File: src/rtl/stream_mux_rr.sv
// N-input streaming multiplexer with fixed or round-robin channel selection,
// valid/ready handshakes on every port and a one-entry registered output stage.
module stream_mux_rr #(
  parameter int N_IN  = 4,
  parameter int WIDTH = 8,
  parameter int SEL_W = $clog2(N_IN)
) (
  input  logic                  clk,
  input  logic                  rst,
  input  logic [N_IN*WIDTH-1:0] in_data,
  input  logic [N_IN-1:0]       in_valid,
  output logic [N_IN-1:0]       in_ready,
  input  logic                  mode,
  input  logic [SEL_W-1:0]      sel,
  output logic [WIDTH-1:0]      out_data,
  output logic                  out_valid,
  input  logic                  out_ready,
  output logic [SEL_W-1:0]      out_chan
);

  localparam logic [SEL_W:0]   N_W  = (SEL_W+1)'(N_IN);
  localparam logic [SEL_W-1:0] LAST = SEL_W'(N_IN - 1);

  logic             load_en_s;
  logic             gnt_valid_s;
  logic [SEL_W-1:0] gnt_s;
  logic [SEL_W:0]   sum_s;
  logic [SEL_W-1:0] idx_s;
  logic [WIDTH-1:0] sel_data_s;
  logic             xfer_in_s;
  logic [SEL_W-1:0] ptr_r;

  assign load_en_s = !out_valid || out_ready;
  assign xfer_in_s = |(in_valid & in_ready);

  // Grant selection: fixed channel in mode 0, rotating priority from ptr_r in mode 1
  always_comb begin
    gnt_s       = '0;
    gnt_valid_s = 1'b0;
    sum_s       = '0;
    idx_s       = '0;
    if (mode == 1'b0) begin
      for (int i = 0; i < N_IN; i++) begin
        if ((sel == SEL_W'(i)) && in_valid[i]) begin
          gnt_s       = SEL_W'(i);
          gnt_valid_s = 1'b1;
        end else begin
          gnt_s       = gnt_s;
          gnt_valid_s = gnt_valid_s;
        end
      end
    end else begin
      // Walk from the farthest offset down so the nearest valid channel wins last.
      for (int k = N_IN - 1; k >= 0; k--) begin
        sum_s = {1'b0, ptr_r} + (SEL_W+1)'(k);
        idx_s = (sum_s >= N_W) ? SEL_W'(sum_s - N_W) : SEL_W'(sum_s);
        if (in_valid[idx_s]) begin
          gnt_s       = idx_s;
          gnt_valid_s = 1'b1;
        end else begin
          gnt_s       = gnt_s;
          gnt_valid_s = gnt_valid_s;
        end
      end
    end
  end

  // Per-channel ready and data selection for the granted channel
  always_comb begin
    sel_data_s = '0;
    for (int i = 0; i < N_IN; i++) begin
      in_ready[i] = !rst && load_en_s && gnt_valid_s && (gnt_s == SEL_W'(i));
      sel_data_s  = (gnt_s == SEL_W'(i)) ? in_data[i*WIDTH +: WIDTH] : sel_data_s;
    end
  end

  // Output register and round-robin pointer
  always_ff @(posedge clk) begin
    if (rst) begin
      out_valid <= 1'b0;
      out_data  <= '0;
      out_chan  <= '0;
      ptr_r     <= '0;
    end else if (xfer_in_s) begin
      out_valid <= 1'b1;
      out_data  <= sel_data_s;
      out_chan  <= gnt_s;
      if (mode == 1'b1) begin
        ptr_r <= (gnt_s == LAST) ? '0 : gnt_s + SEL_W'(1);
      end else begin
        ptr_r <= ptr_r;
      end
    end else if (out_ready) begin
      out_valid <= 1'b0;
    end else begin
      out_valid <= out_valid;
    end
  end

endmodule

File: config.mk
export PLATFORM = ihp-sg13g2
export DESIGN_NAME = stream_mux_rr
export DESIGN_NICKNAME = d
export VERILOG_FILES = /design/src/rtl/stream_mux_rr.sv
export SDC_FILE = /design/constraint.sdc
export NUM_CORES = 1
export LEC_CHECK = 0
export CAP_MARGIN = 30
export CORE_MARGIN = 20
export CORE_UTILIZATION = 25
export CTS_BUF_LIST = sg13g2_buf_4 sg13g2_buf_8
export DETAILED_ROUTE_END_ITERATION = 12
export DONT_BUFFER_PORTS = 1
export HOLD_SLACK_MARGIN = 0.1
export PLACE_DENSITY_LB_ADDON = 0.08
export REMOVE_ABC_BUFFERS = 1
export SLEW_MARGIN = 20
export SYNTH_ARGS = -nofsm -noshare
export SYNTH_HDL_FRONTEND = slang
export SYNTH_SLANG_ARGS = --single-unit
export TNS_END_PERCENT = 20
File: constraint.sdc
create_clock -name clk -period 2.11 [get_ports clk]
set_input_delay 0.1055 -clock clk [delete_from_list [all_inputs] [get_ports clk]]
set_output_delay 0.1055 -clock clk [all_outputs]
set_load 0.01 [all_outputs]
# --- Word level (Yosys, flattened, before mapping) ---
# Index checks and enable logic that the tools add are counted.
op_classes:
  n_shift: 0
  n_reduce_logical: 18
  n_bitwise: 1
  order_cmp: 8
  div_mod_pow: 0
  add_sub_neg: 8
  n_eq_ne: 6
  n_mul: 0
  muxes: 36
ops:
  columns: ["cell", "count"]
  rows:
  - ["8-bit 2-to-1 mux", 4]
  - ["2-bit 2-to-1 mux", 12]
  - ["1-bit 2-to-1 mux", 16]
  - ["2-bit by 3-bit < comparator with 1-bit output, second input constant", 4]
  - ["1-bit logical AND", 10]
  - ["3-bit >= comparator, second input constant", 3]
  - ["1-bit binary-select mux with 2-bit select", 4]
  - ["2-bit equality test, second input constant", 4]
  - ["2-bit by 1-bit subtractor with 2-bit output, second input constant", 4]
  - ["2-bit by 2-bit adder with 3-bit output, second input constant", 2]
  - ["4-bit bitwise AND", 1]
  - ["2-bit by 1-bit equality test with 1-bit output, second input constant", 2]
  - ["2-bit zero test", 2]
  - ["4-bit OR reduction", 1]
  - ["2-bit by 1-bit adder with 3-bit output, second input constant", 1]
  - ["2-bit by 3-bit >= comparator with 1-bit output, second input constant", 1]
  - ["2-bit by 1-bit adder with 2-bit output, second input constant", 1]
  - ["1-bit zero test", 2]
  - ["2-bit AND reduction", 1]
  - ["2-bit nonzero test", 1]
  - ["1-bit logical OR", 1]
word_totals:
  memories: 0
  reg_bits: 13
  wordCells: 81
  output_inout_bits: 15
  ramBits: 0
  latchBits: 0
  inputBits: 42
  romBits: 0

# --- Longest topological paths before layout ---
# Gate-level depths: netlist (run 1).
logic_depth:
  depth_word: 15
  mapped_depth: 7
  mapped_depth_nobuf: 6

# --- Least setup slack after synthesis (run 1) ---
# No wires, ideal clock.
synth_timing:
  kind: "reg-to-reg"
  from: "register ptr_r[1]"
  to: "register out_data[0]"
  path_buffers: 1
  setup_time_ps: 119
  t_required_ps: 1991
  synth_period_minus_slack_ps: 1248
  setup_slack_ps: 862
  stages_incl_launch_ff: 7
  t_arrival_ps: 1129
  path_cell_list: "dfrbpq_1 mux2_1 a221oi_1 a21o_2 buf_8 mux4_1 a21o_1"
synth_via:
  elab_chain_len: 15
  elab_cells_between_ends: 48
  cone_classes: "7 x add/sub; 4 x order compare; 3 x eq/ne; 26 x mux; 1 x bitwise; 7 x reduce/logical"
synth_rtl:
  columns: ["element", "line_no", "text"]
  rows:
  - ["from (decl)", "31", "logic [SEL_W-1:0] ptr_r;"]
  - ["from (signal assigned)", "89", "ptr_r <= (gnt_s == LAST) ? '0 : gnt_s + SEL_W'(1);"]
  - ["from (signal assigned)", "91", "ptr_r <= ptr_r;"]
  - ["2-bit by 2-bit adder with 3-bit output", "55", "sum_s = {1'b0, ptr_r} + (SEL_W+1)'(k);"]
  - ["3-bit >= comparator / 2-bit by 1-bit subtractor with 2-bit output (equally long branches)", "56", "idx_s = (sum_s >= N_W) ? SEL_W'(sum_s - N_W) : SEL_W'(sum_s);"]
  - ["2-bit 2-to-1 mux", "56", null]
  - ["1-bit binary-select mux with 2-bit select", "57", "if (in_valid[idx_s]) begin"]
  - ["1-bit 2-to-1 mux (not written as such)", "57", null]
  - ["2-bit 2-to-1 mux (4 in series)", "57", null]
  - ["2-bit 2-to-1 mux", "42", "if (mode == 1'b0) begin"]
  - ["2-bit zero test", "72, 73", null]
  - ["8-bit 2-to-1 mux (4 in series)", "73", "sel_data_s = (gnt_s == SEL_W'(i)) ? in_data[i*WIDTH +: WIDTH] : sel_data_s;"]
  - ["to (signal assigned)", "86", "out_data <= sel_data_s;"]
  - ["to (decl)", "15", "output logic [WIDTH-1:0] out_data,"]
# Several ways; a longest one is shown, not always the timed one. The select of a mux whose other input is x is not followed.
# A chain may end at the register's enable or synchronous reset.

# --- Worst setup path in the final report (run 1) ---
layout_timing:
  from: "register ptr_r[1]"
  to: "register out_data[2]"
# The elaborated chain is that of the path after synthesis.

==> results.md, run 1 <==
### Worst setup path
* type of the setup path with the least slack: reg -> reg
* cells along the critical path: mux2_1, a221oi_1, a21o_2, buf_1, mux4_1, a21o_1
* CP startpoint kind: register
* delay of the slowest critical-path stage: 270 ps
* Crit Path Max Fanout: 8
* arrival time at the worst endpoint: 1610 ps
* worst-path cell with the longest stage delay: mux4_1
* launch point of the worst path: ptr_r[1]$_SDFFE_PP0P_
* category of the worst setup path capture point: register
* critical path required time: 2180 ps
* reg2reg start: ptr_r[1]$_SDFFE_PP0P_

### Routing
* average wire per cell in the routed design: 38.3 µm
* post-detailed-route via-to-cell ratio: 6.57
* First DRT Iteration DRCs: 32
* DRT antenna net count: 0
* Pre-antenna DRT Iters: 4
* Residual DRC: 0
* count of vias placed by the detailed router: 736
* final wirelength: 4300 µm

### CTS
* Root Buffer: buf_4
* insertion delay to the later sink of the worst-skew pair: 180 ps
* clock transition time at the flip-flop clock pins of the worst setup and hold paths: 50 ps
* cells resized by post-CTS repair: 0
* Post-CTS Hold Buffers: 1
* clock buffer depth: 2
* CTS buffer count: 3
* CTS tree: done
* level count of the clock H-tree: 1
* sinks on the clock net: 13
* number of setup buffers added after CTS: 0

### Cells and area
* area grow syn2layout: 7.97%
* most frequent cells in the layout: dfrbpq_1 (13), tiehi (13)
* Inserted Diodes: 0
* Net count, final: 155
* FILL cells: 444
* share of layout cells above drive strength 1: 4.46%

### Logic synthesis
* largest family of logic cells by synthesized area: multiplexers
* library cell with the largest summed area after synthesis: dfrbpq_1
* portion of the post-synthesis area used by sequential elements: 37.8%
* synthesized instance count: 95
* Simple-Gate Fraction of Synth Area: 19.1%
* share of cell area taken by muxes after synthesis: 23.5%
* count of distinct cell types in the synthesized netlist: 25
* post-synthesis compound-gate area fraction: 14.8%
* post-synth top area share: 37.8%
* area of the mapped netlist: 1680 µm²
* post-synthesis share of cell area spent on xor and xnor gates: 0%
* post-synthesis register bit count: 13
* largest cells by area after synthesis: dfrbpq_1 (38%), mux4_1 (18%), a21o_1 (6.8%)
* Mapped Avg Cell Area: 17.7 µm²
* YS warnings: 1

### Placed design
* final estimated routing congestion in global placement: 0.515
* number of buffers added on ports: 0
* detailed-placement wirelength estimate: 3560 µm

### Pwr
* power density over the cells: 324 nW/µm²
* sum of internal, switching and leakage power: 0.000589 W
* standby leakage power: 296 nW
* maximum VDD drop: 0.00211 V

### Timing
* Max Clock Skew: 0.647 ps
* Final Max Slew Viols: 0
* slew at the pin with the worst max-slew slack: 470 ps
* RSZ-0062 raised after global routing: no
* total count of hold-check failures in the final report: 0
* time the worst path needs with I/O delays and setup: 1540 ps
* final count of negative-setup-slack endpoints: 0
* Slew headroom: 81.2%
* top achievable clock speed: 648 MHz
* max-fanout violation count: 0
* Total Negative Setup Slacks: 0 ps
* final critical-path share of the clock period: 73.1%

### Outcome
* result of the run: complete, no violations

### Global route
* initial antenna violation count: 0
* wire length of the first global-routing pass: 6180 µm
* overall fraction of global-route tracks in use: 4.00%
* largest net degree at the start of global routing: 9
* global route total overflow: 0
* number of global-route vias before repair: 787

### Floorplan
* well tap count: 0
* boundary pin count: 57
* total die area: 14900 µm²
* Initial Utilization: 26.0%
* Site Rows: 21
* area of the core: 6480 µm²
* Die Wd: 122 µm
* floorplan die height: 122 µm

### Hold path
* hold crit path type: in -> reg
* worst min-delay path startpoint: mode

### Flow run
* MaxCap Viol Count: 0

report_power, final:
group	total, W	internal [W]	switching (W)
combinational	0.0000995	0.0000560	0.0000436
sequential	0.000376	0.000361	0.0000152
clock	0.000113	0.0000541	0.0000590
per-layer routing:
metal	vias up	wire length [µm]	track usage, %
Metal1	385	-	-
Metal2	339	2410	10.6
Metal3	12	1840	5.97
Metal4	0	50	0
Metal5	-	0	0
cell type report:
cell class,instances,area [µm²],share of cell area (%)
clock inverter,1,5.44,0.299
timing repair buffer,4,38.1,2.10
sequential,13,637,35.0
tie,13,94.3,5.19
clock buffer,3,43.5,2.40
multi-input combinational,72,965,53.1
inverter,6,34.5,1.90
flip-flops by register name (all words and copies together) (netlist names):
name / count
out_chan: 2
out_data: 8
out_valid: 1
ptr_r: 2
through the flow:
| step | setup WS [ps] | instances | utilization [%] | hold WS (ps) | cell area (µm²) |
|---|---|---|---|---|---|
| after floorplan | 801 | 104 | - | 158 | 1730 |
| after global placement | 603 | 107 | 27.1 | 162 | 1750 |
| after detailed placement | 575 | 107 | 27.1 | 164 | 1750 |
| after CTS | 560 | 112 | 28.1 | 127 | 1820 |
| after global routing | 476 | 112 | 28.1 | 133 | 1820 |
| final | 568 | 112 | 28.1 | 136 | 1820 |
path summary, 6_finish.rpt:
check	end	slack [ps]	cells after the start
setup / recovery	out_data[2]$_SDFFE_PP0P_	570	6
hold reg to reg	out_chan[0]$_SDFFE_PP0P_	350	2
hold / removal	ptr_r[1]$_SDFFE_PP0P_	140	2
setup reg to reg	out_data[2]$_SDFFE_PP0P_	570	6
synth_stat cells, drive strengths merged:
cell,n
mux4,8
nand3,3
and2,9
tiehi,1
o21ai,3
nand2,9
a22oi,2
or2,1
and3,1
a21oi,3
or4,1
dfrbpq,13
nor2b,1
nor2,9
buf,3
nor3,2
inv,6
mux2,5
nand2b,2
a221oi,3
a21o,10
cell families after synthesis:
group | after synthesis
AND/OR/NAND/NOR | 38
AO/OA/AOI/OAI | 21
multiplexers | 13
flip-flops | 13
buffers and inverters | 9
other | 1
critical path: cells and delay by family (launching register included):
family / cells / cell delay, ps
AOI/OAI and AO/OA: 3 / 540
muxes: 2 / 450
DFF: 1 / 240
buffers and inverters: 1 / 200
(Power assumes the default switching activity.)
==> inputs of run 2 (changes only) <==
clock period = 1.44 ns   (was 2.11 ns; I/O delays follow)
==> run 2 against run 1 <==
Clock skew rose by 2.4 ps. Sequential power up 46%. Global-route usage fell by 0.085 points. Sequential share of layout area is 2.0 points lower. Critical path type unchanged.
==> results.md, run 2 (synthesized netlist as in run 1, its figures left out) <==
### Timing
* top achievable clock speed: 754 MHz, +16%
* slew at the pin with the worst max-slew slack: 390 ps, -80.5 ps
* max-fanout violation count: 0, unchanged
* Total Negative Setup Slacks: 0 ps, unchanged
* final count of negative-setup-slack endpoints: 0, unchanged
* Final Max Slew Viols: 0, unchanged
* total count of hold-check failures in the final report: 0, unchanged
* RSZ-0062 raised after global routing: no
* time the worst path needs with I/O delays and setup: 1330 ps, -217 ps
* final critical-path share of the clock period: 92.0%, +19 points
* Max Clock Skew: 3.08 ps, +2.43 ps
* Slew headroom: 84.5%, +3.2 points

### Global route
* overall fraction of global-route tracks in use: 3.91%, -0.085 points
* initial antenna violation count: 0, unchanged
* largest net degree at the start of global routing: 9, unchanged
* global route total overflow: 0, unchanged
* wire length of the first global-routing pass: 6100 µm, -1.3%
* number of global-route vias before repair: 806, +2.4%

### Cells and area
* FILL cells: 440, -0.90%
* Post-Layout Inst Area: 1930 µm², +6.1%
* Inserted Diodes: 0, unchanged
* Net count, final: 165, +6.5%
* area grow syn2layout: 14.5%
* final standard cell utilization of the core: 29.8%, +1.7 points
* flip-flop count of the largest register after layout: 8, unchanged
* register containing the most flip-flops in the final layout: out_data
* share of layout cells above drive strength 1: 9.84%, +5.4 points
* most frequent cells in the layout: dfrbpq_1 (13), tiehi (13), a21o_1 (9), and2_1 (9)
* Regs by FF count: out_data: 8 flops, out_chan: 2 flops, ptr_r: 2 flops
* Seq. cell area: 637 µm², unchanged
* multi-input logic area: 976 µm², +1.1%

### CTS
* clock buffer depth: 2, unchanged
* Root Buffer: buf_4
* sinks on the clock net: 13, unchanged
* level count of the clock H-tree: 1, unchanged
* insertion delay to the later sink of the worst-skew pair: 180 ps, about the same
* clock transition time at the flip-flop clock pins of the worst setup and hold paths: 50 ps, about the same
* CTS tree: done
* CTS buffer count: 3, unchanged

### Routing
* post-detailed-route via-to-cell ratio: 6.02, -8.4%
* count of vias placed by the detailed router: 734, -0.27%
* final wirelength: 4260 µm, -0.93%
* total routed wire length on the Metal2 layer: 2390 µm, -0.58%
* Metal4 WL: 19 µm, -62%
* Residual DRC: 0, unchanged
* average wire per cell in the routed design: 34.9 µm, -9.1%
* Top Layer Used: Metal4
* First DRT Iteration DRCs: 33, +3.1%
* detailed-routed wire length on Metal3: 1840 µm, +0.16%
* Pre-antenna DRT Iters: 4, unchanged
* DRT antenna net count: 0, unchanged

### Floorplan
* Site Rows: 21, unchanged
* boundary pin count: 57, unchanged
* area of the core: 6480 µm², unchanged
* floorplan die height: 122 µm, unchanged
* Die Wd: 122 µm, unchanged
* Initial Utilization: 26.0%, unchanged
* well tap count: 0, unchanged
* total die area: 14900 µm², unchanged

### Hold path
* hold crit path type: in -> reg
* instance count along the most critical hold path: 3, +1
* end of the worst hold path: out_valid$_SDFFE_PP0P_
* worst min-delay path startpoint: sel[0]

### Pwr
* power density over the cells: 453 nW/µm², +40%
* standby leakage power: 290 nW, -2.2%
* maximum VDD drop: 0.00144 V, -32%

### Worst setup path
* reg2reg start: ptr_r[1]$_SDFFE_PP0P_
* number of cells on the worst reg-to-reg path: 6, unchanged
* category of the worst setup path capture point: register
* Crit Reg-Reg Endpoint: out_data[4]$_SDFFE_PP0P_
* delay of the slowest critical-path stage: 240 ps, -30 ps
* register-to-register path setup slack: 110 ps, -450 ps
* arrival time at the worst endpoint: 1390 ps, -220 ps
* Crit Path Max Fanout: 5, -3
* worst-path cell with the longest stage delay: mux4_1
* type of the setup path with the least slack: reg -> reg
* critical path required time: 1510 ps, -670 ps
* CP startpoint kind: register
* cells along the critical path: mux2_1, a221oi_1, a21o_2, buf_4, mux4_1, a21o_1

### Placed design
* number of buffers added on ports: 0, unchanged
* detailed-placement wirelength estimate: 3550 µm, -0.48%
* final estimated routing congestion in global placement: 0.513, -0.35%
* total placed instance area: 1800 µm², +2.6%

### Outcome
* result of the run: complete, no violations

### Flow run
* MaxCap Viol Count: 0, unchanged

run 2: metal layers:
metal,GRT usage (%),up-vias
Metal1,-,408
Metal2,10.0,323
Metal3,6.09,3
Metal4,0,0
Metal5,0,-
run 2: layout make-up:
cell class | count | share of cell area [%]
tie cells | 13 | 4.89
multi-input cells | 72 | 50.6
clock buffers | 3 | 2.26
flip-flops and latches | 13 | 33.0
repair buffers | 14 | 7.15
clock inverters | 1 | 0.282
inverters | 6 | 1.79
run 2: timing repair:
item,CTS,global route
endpoints found under the hold margin,5,0
setup buffers,3,1
hold buffers,2,0
gates resized for setup,0,4
endpoints found under the setup margin,1,4
pin swaps,1,1
run 2: worst max-delay path: cells and delay by family, from the launching register on:
kind	cells	cell delay, ps
buffers and inverters	1	130
DFF	1	190
muxes	2	400
AOI/OAI and AO/OA	3	500
run 2: how the worst max path moves through the flow:
stage                                      from                  endpoint  slack [ps]  depth (start not counted)
final                     ptr_r[1]$_SDFFE_PP0P_  out_data[4]$_SDFFE_PP0P_         110                          6
after global routing      ptr_r[1]$_SDFFE_PP0P_               in_ready[1]          30                          8
after CTS                 ptr_r[1]$_SDFFE_PP0P_               in_ready[3]          10                          8
after detailed placement  ptr_r[1]$_SDFFE_PP0P_  out_data[6]$_SDFFE_PP0P_          80                          6
after global placement    ptr_r[1]$_SDFFE_PP0P_  out_data[1]$_SDFFE_PP0P_         140                          6
after floorplan           ptr_r[1]$_SDFFE_PP0P_  out_data[1]$_SDFFE_PP0P_         130                          6
run 2: power by group:
group          internal (W)  total, W  switching, W
combinational     0.0000926  0.000160     0.0000673
sequential         0.000529  0.000550     0.0000213
clock             0.0000792  0.000164     0.0000841
total              0.000701  0.000874      0.000173
run 2: metrics by stage:
| stage | instances | total power (W) | setup WS (ps) | hold slack, ps |
|---|---|---|---|---|
| 5_1_grt | 122 | 0.000922 | 32.7 | 120 |
| 4_1_cts | 121 | 0.000890 | 14.8 | 109 |
| 6_report | 122 | 0.000874 | 115 | 111 |
| 3_5_place_dp | 112 | 0.000709 | 78.8 | 131 |
| 3_3_place_gp | 112 | 0.000707 | 141 | 130 |
| 2_1_floorplan | 104 | 0.000672 | 131 | 125 |
==> inputs of run 3 (changes only) <==
HOLD_SLACK_MARGIN = 0.15   (was 0.1)
==> run 3 against run 2 <==
Global-route usage is essentially flat. Critical path depth unchanged. Worst setup slack barely moved. First-iteration DRC count shrank 9.1%. Register-to-register slack hardly changed. Largest cell class unchanged. Wire length up 0.73%. Flip-flop and latch count is the same. Non-clock buffer count is 2 higher. Die area stayed put. Critical path type unchanged. Via count increased by 0.41%. Worst hold slack improved by 75 ps. Clock power is essentially flat.
==> results.md, run 3 (synthesized netlist as in run 1, its figures left out) <==
### Global route
* global route total overflow: 0, unchanged
* overall fraction of global-route tracks in use: 3.94%, +0.028 points
* initial antenna violation count: 0, unchanged
* number of global-route vias before repair: 818, +1.5%
* wire length of the first global-routing pass: 6150 µm, +0.82%
* largest net degree at the start of global routing: 9, unchanged

### Routing
* DRT antenna net count: 0, unchanged
* average wire per cell in the routed design: 34.6 µm, -0.90%
* Pre-antenna DRT Iters: 4, unchanged
* final wirelength: 4290 µm, +0.73%
* First DRT Iteration DRCs: 30, -9.1%
* post-detailed-route via-to-cell ratio: 5.94, -1.2%
* Residual DRC: 0, unchanged
* count of vias placed by the detailed router: 737, +0.41%

### Worst setup path
* Crit Reg-Reg Endpoint: out_data[4]$_SDFFE_PP0P_
* critical path required time: 1510 ps, about the same
* register-to-register path setup slack: 110 ps, about the same
* CP startpoint kind: register
* Crit Path Max Fanout: 5, unchanged
* category of the worst setup path capture point: register
* number of cells on the worst reg-to-reg path: 6, unchanged
* reg2reg start: ptr_r[1]$_SDFFE_PP0P_
* arrival time at the worst endpoint: 1390 ps, about the same
* type of the setup path with the least slack: reg -> reg

### Timing
* setup ws final: 115 ps, +0.0790 ps
* top achievable clock speed: 755 MHz, about the same
* max-fanout violation count: 0, unchanged
* final critical-path share of the clock period: 92.0%, about the same
* RSZ-0062 raised after global routing: no
* time the worst path needs with I/O delays and setup: 1330 ps, -0.0790 ps
* total count of hold-check failures in the final report: 0, unchanged
* Max Clock Skew: 3.04 ps, -0.0365 ps
* final count of negative-setup-slack endpoints: 0, unchanged
* Final Max Slew Viols: 0, unchanged
* Slew headroom: 84.5%, about the same
* Total Negative Setup Slacks: 0 ps, unchanged
* Worst Hold Margin: 186 ps, +75.2 ps
* slew at the pin with the worst max-slew slack: 389 ps, -0.633 ps

### Cells and area
* Seq. cell area: 637 µm², unchanged
* share of layout cells above drive strength 1: 9.68%, -0.16 points
* Net count, final: 167, +1.2%
* multi-input logic area: 976 µm², unchanged
* Regs by FF count: out_data: 8 flops, out_chan: 2 flops, ptr_r: 2 flops
* register containing the most flip-flops in the final layout: out_data
* FILL cells: 440, unchanged
* area grow syn2layout: 16.5%
* non-filler cells in the finished layout: 124, +1.6%
* Inserted Diodes: 0, unchanged
* flip-flop count of the largest register after layout: 8, unchanged
* most frequent cells in the layout: dfrbpq_1 (13), tiehi (13), a21o_1 (9), and2_1 (9)

### Floorplan
* Die Wd: 122 µm, unchanged
* boundary pin count: 57, unchanged
* Site Rows: 21, unchanged
* floorplan die height: 122 µm, unchanged
* total die area: 14900 µm², unchanged
* area of the core: 6480 µm², unchanged
* Initial Utilization: 26.0%, unchanged
* well tap count: 0, unchanged

### Hold path
* end of the worst hold path: out_data[0]$_SDFFE_PP0P_
* instance count along the most critical hold path: 2, -1
* hold crit path type: in -> reg
* worst min-delay path startpoint: in_data[8]

### Flow run
* MaxCap Viol Count: 0, unchanged

### Pwr
* power density over the cells: 448 nW/µm², -1.1%
* sum of internal, switching and leakage power: 0.000879 W, +0.55%
* maximum VDD drop: 0.00144 V, about the same
* standby leakage power: 288 nW, -0.54%

### Outcome
* result of the run: complete, no violations

### CTS
* clock transition time at the flip-flop clock pins of the worst setup and hold paths: 50 ps, about the same
* sinks on the clock net: 13, unchanged
* Root Buffer: buf_4
* CTS tree: done
* level count of the clock H-tree: 1, unchanged
* insertion delay to the later sink of the worst-skew pair: 180 ps, about the same
* clock buffer depth: 2, unchanged
* CTS buffer count: 3, unchanged

### Placed design
* detailed-placement wirelength estimate: 3550 µm, unchanged
* number of placed instances, taps included: 112, unchanged
* number of buffers added on ports: 0, unchanged
* worst slack, placed: 78.8 ps, unchanged
* final estimated routing congestion in global placement: 0.513, unchanged

run 3: routing by layer:
layer,GRT usage [%],vias up,routed length (µm)
Metal4,0,0,19
Metal5,0,-,0
Metal3,6.11,3,1850
Metal2,10.1,322,2410
Metal1,-,412,-
run 3: power breakdown:
part	switching [W]	internal (W)
sequential	0.0000212	0.000529
clock	0.0000841	0.0000792
combinational	0.0000681	0.0000968
total	0.000173	0.000705
run 3: timing repair:
item,4_1_cts,5_1_grt
endpoints found under the setup margin,1,4
pin swaps,1,1
hold buffers,4,0
resized for setup,0,4
setup buffers,3,1
gates cloned,0,0
hold endpoints to repair,5,0
run 3: worst max path at each step:
stage / startpoint / end / slack [ps] / depth (start not counted)
2_1_floorplan: ptr_r[1]$_SDFFE_PP0P_ / out_data[1]$_SDFFE_PP0P_ / 130 / 6
3_3_place_gp: ptr_r[1]$_SDFFE_PP0P_ / out_data[1]$_SDFFE_PP0P_ / 140 / 6
3_5_place_dp: ptr_r[1]$_SDFFE_PP0P_ / out_data[6]$_SDFFE_PP0P_ / 80 / 6
4_1_cts: ptr_r[1]$_SDFFE_PP0P_ / in_ready[3] / 10 / 8
5_1_grt: ptr_r[1]$_SDFFE_PP0P_ / in_ready[1] / 30 / 8
6_report: ptr_r[1]$_SDFFE_PP0P_ / out_data[4]$_SDFFE_PP0P_ / 110 / 6
run 3: through the flow:
step	utilization, %	area (µm²)
final	30.3	1960
after global routing	30.3	1960
after CTS	30.0	1940
after detailed placement	27.8	1800
after global placement	27.8	1800
after floorplan	-	1730
run 3: layout make-up:
class,instances,share of cell area (%)
Inverter,6,1.76
Multi-Input combinational cell,72,49.8
Clock inverter,1,0.278
Timing Repair Buffer,16,8.70
Clock buffer,3,2.22
Tie cell,13,4.81
Sequential cell,13,32.5
run 3: critical path, cell delays in order, from the launching register on:
cell,delay (ps)
dfrbpq_1,190
mux2_1,160
a221oi_1,200
a21o_2,180
buf_4,130
mux4_1,240
a21o_1,120
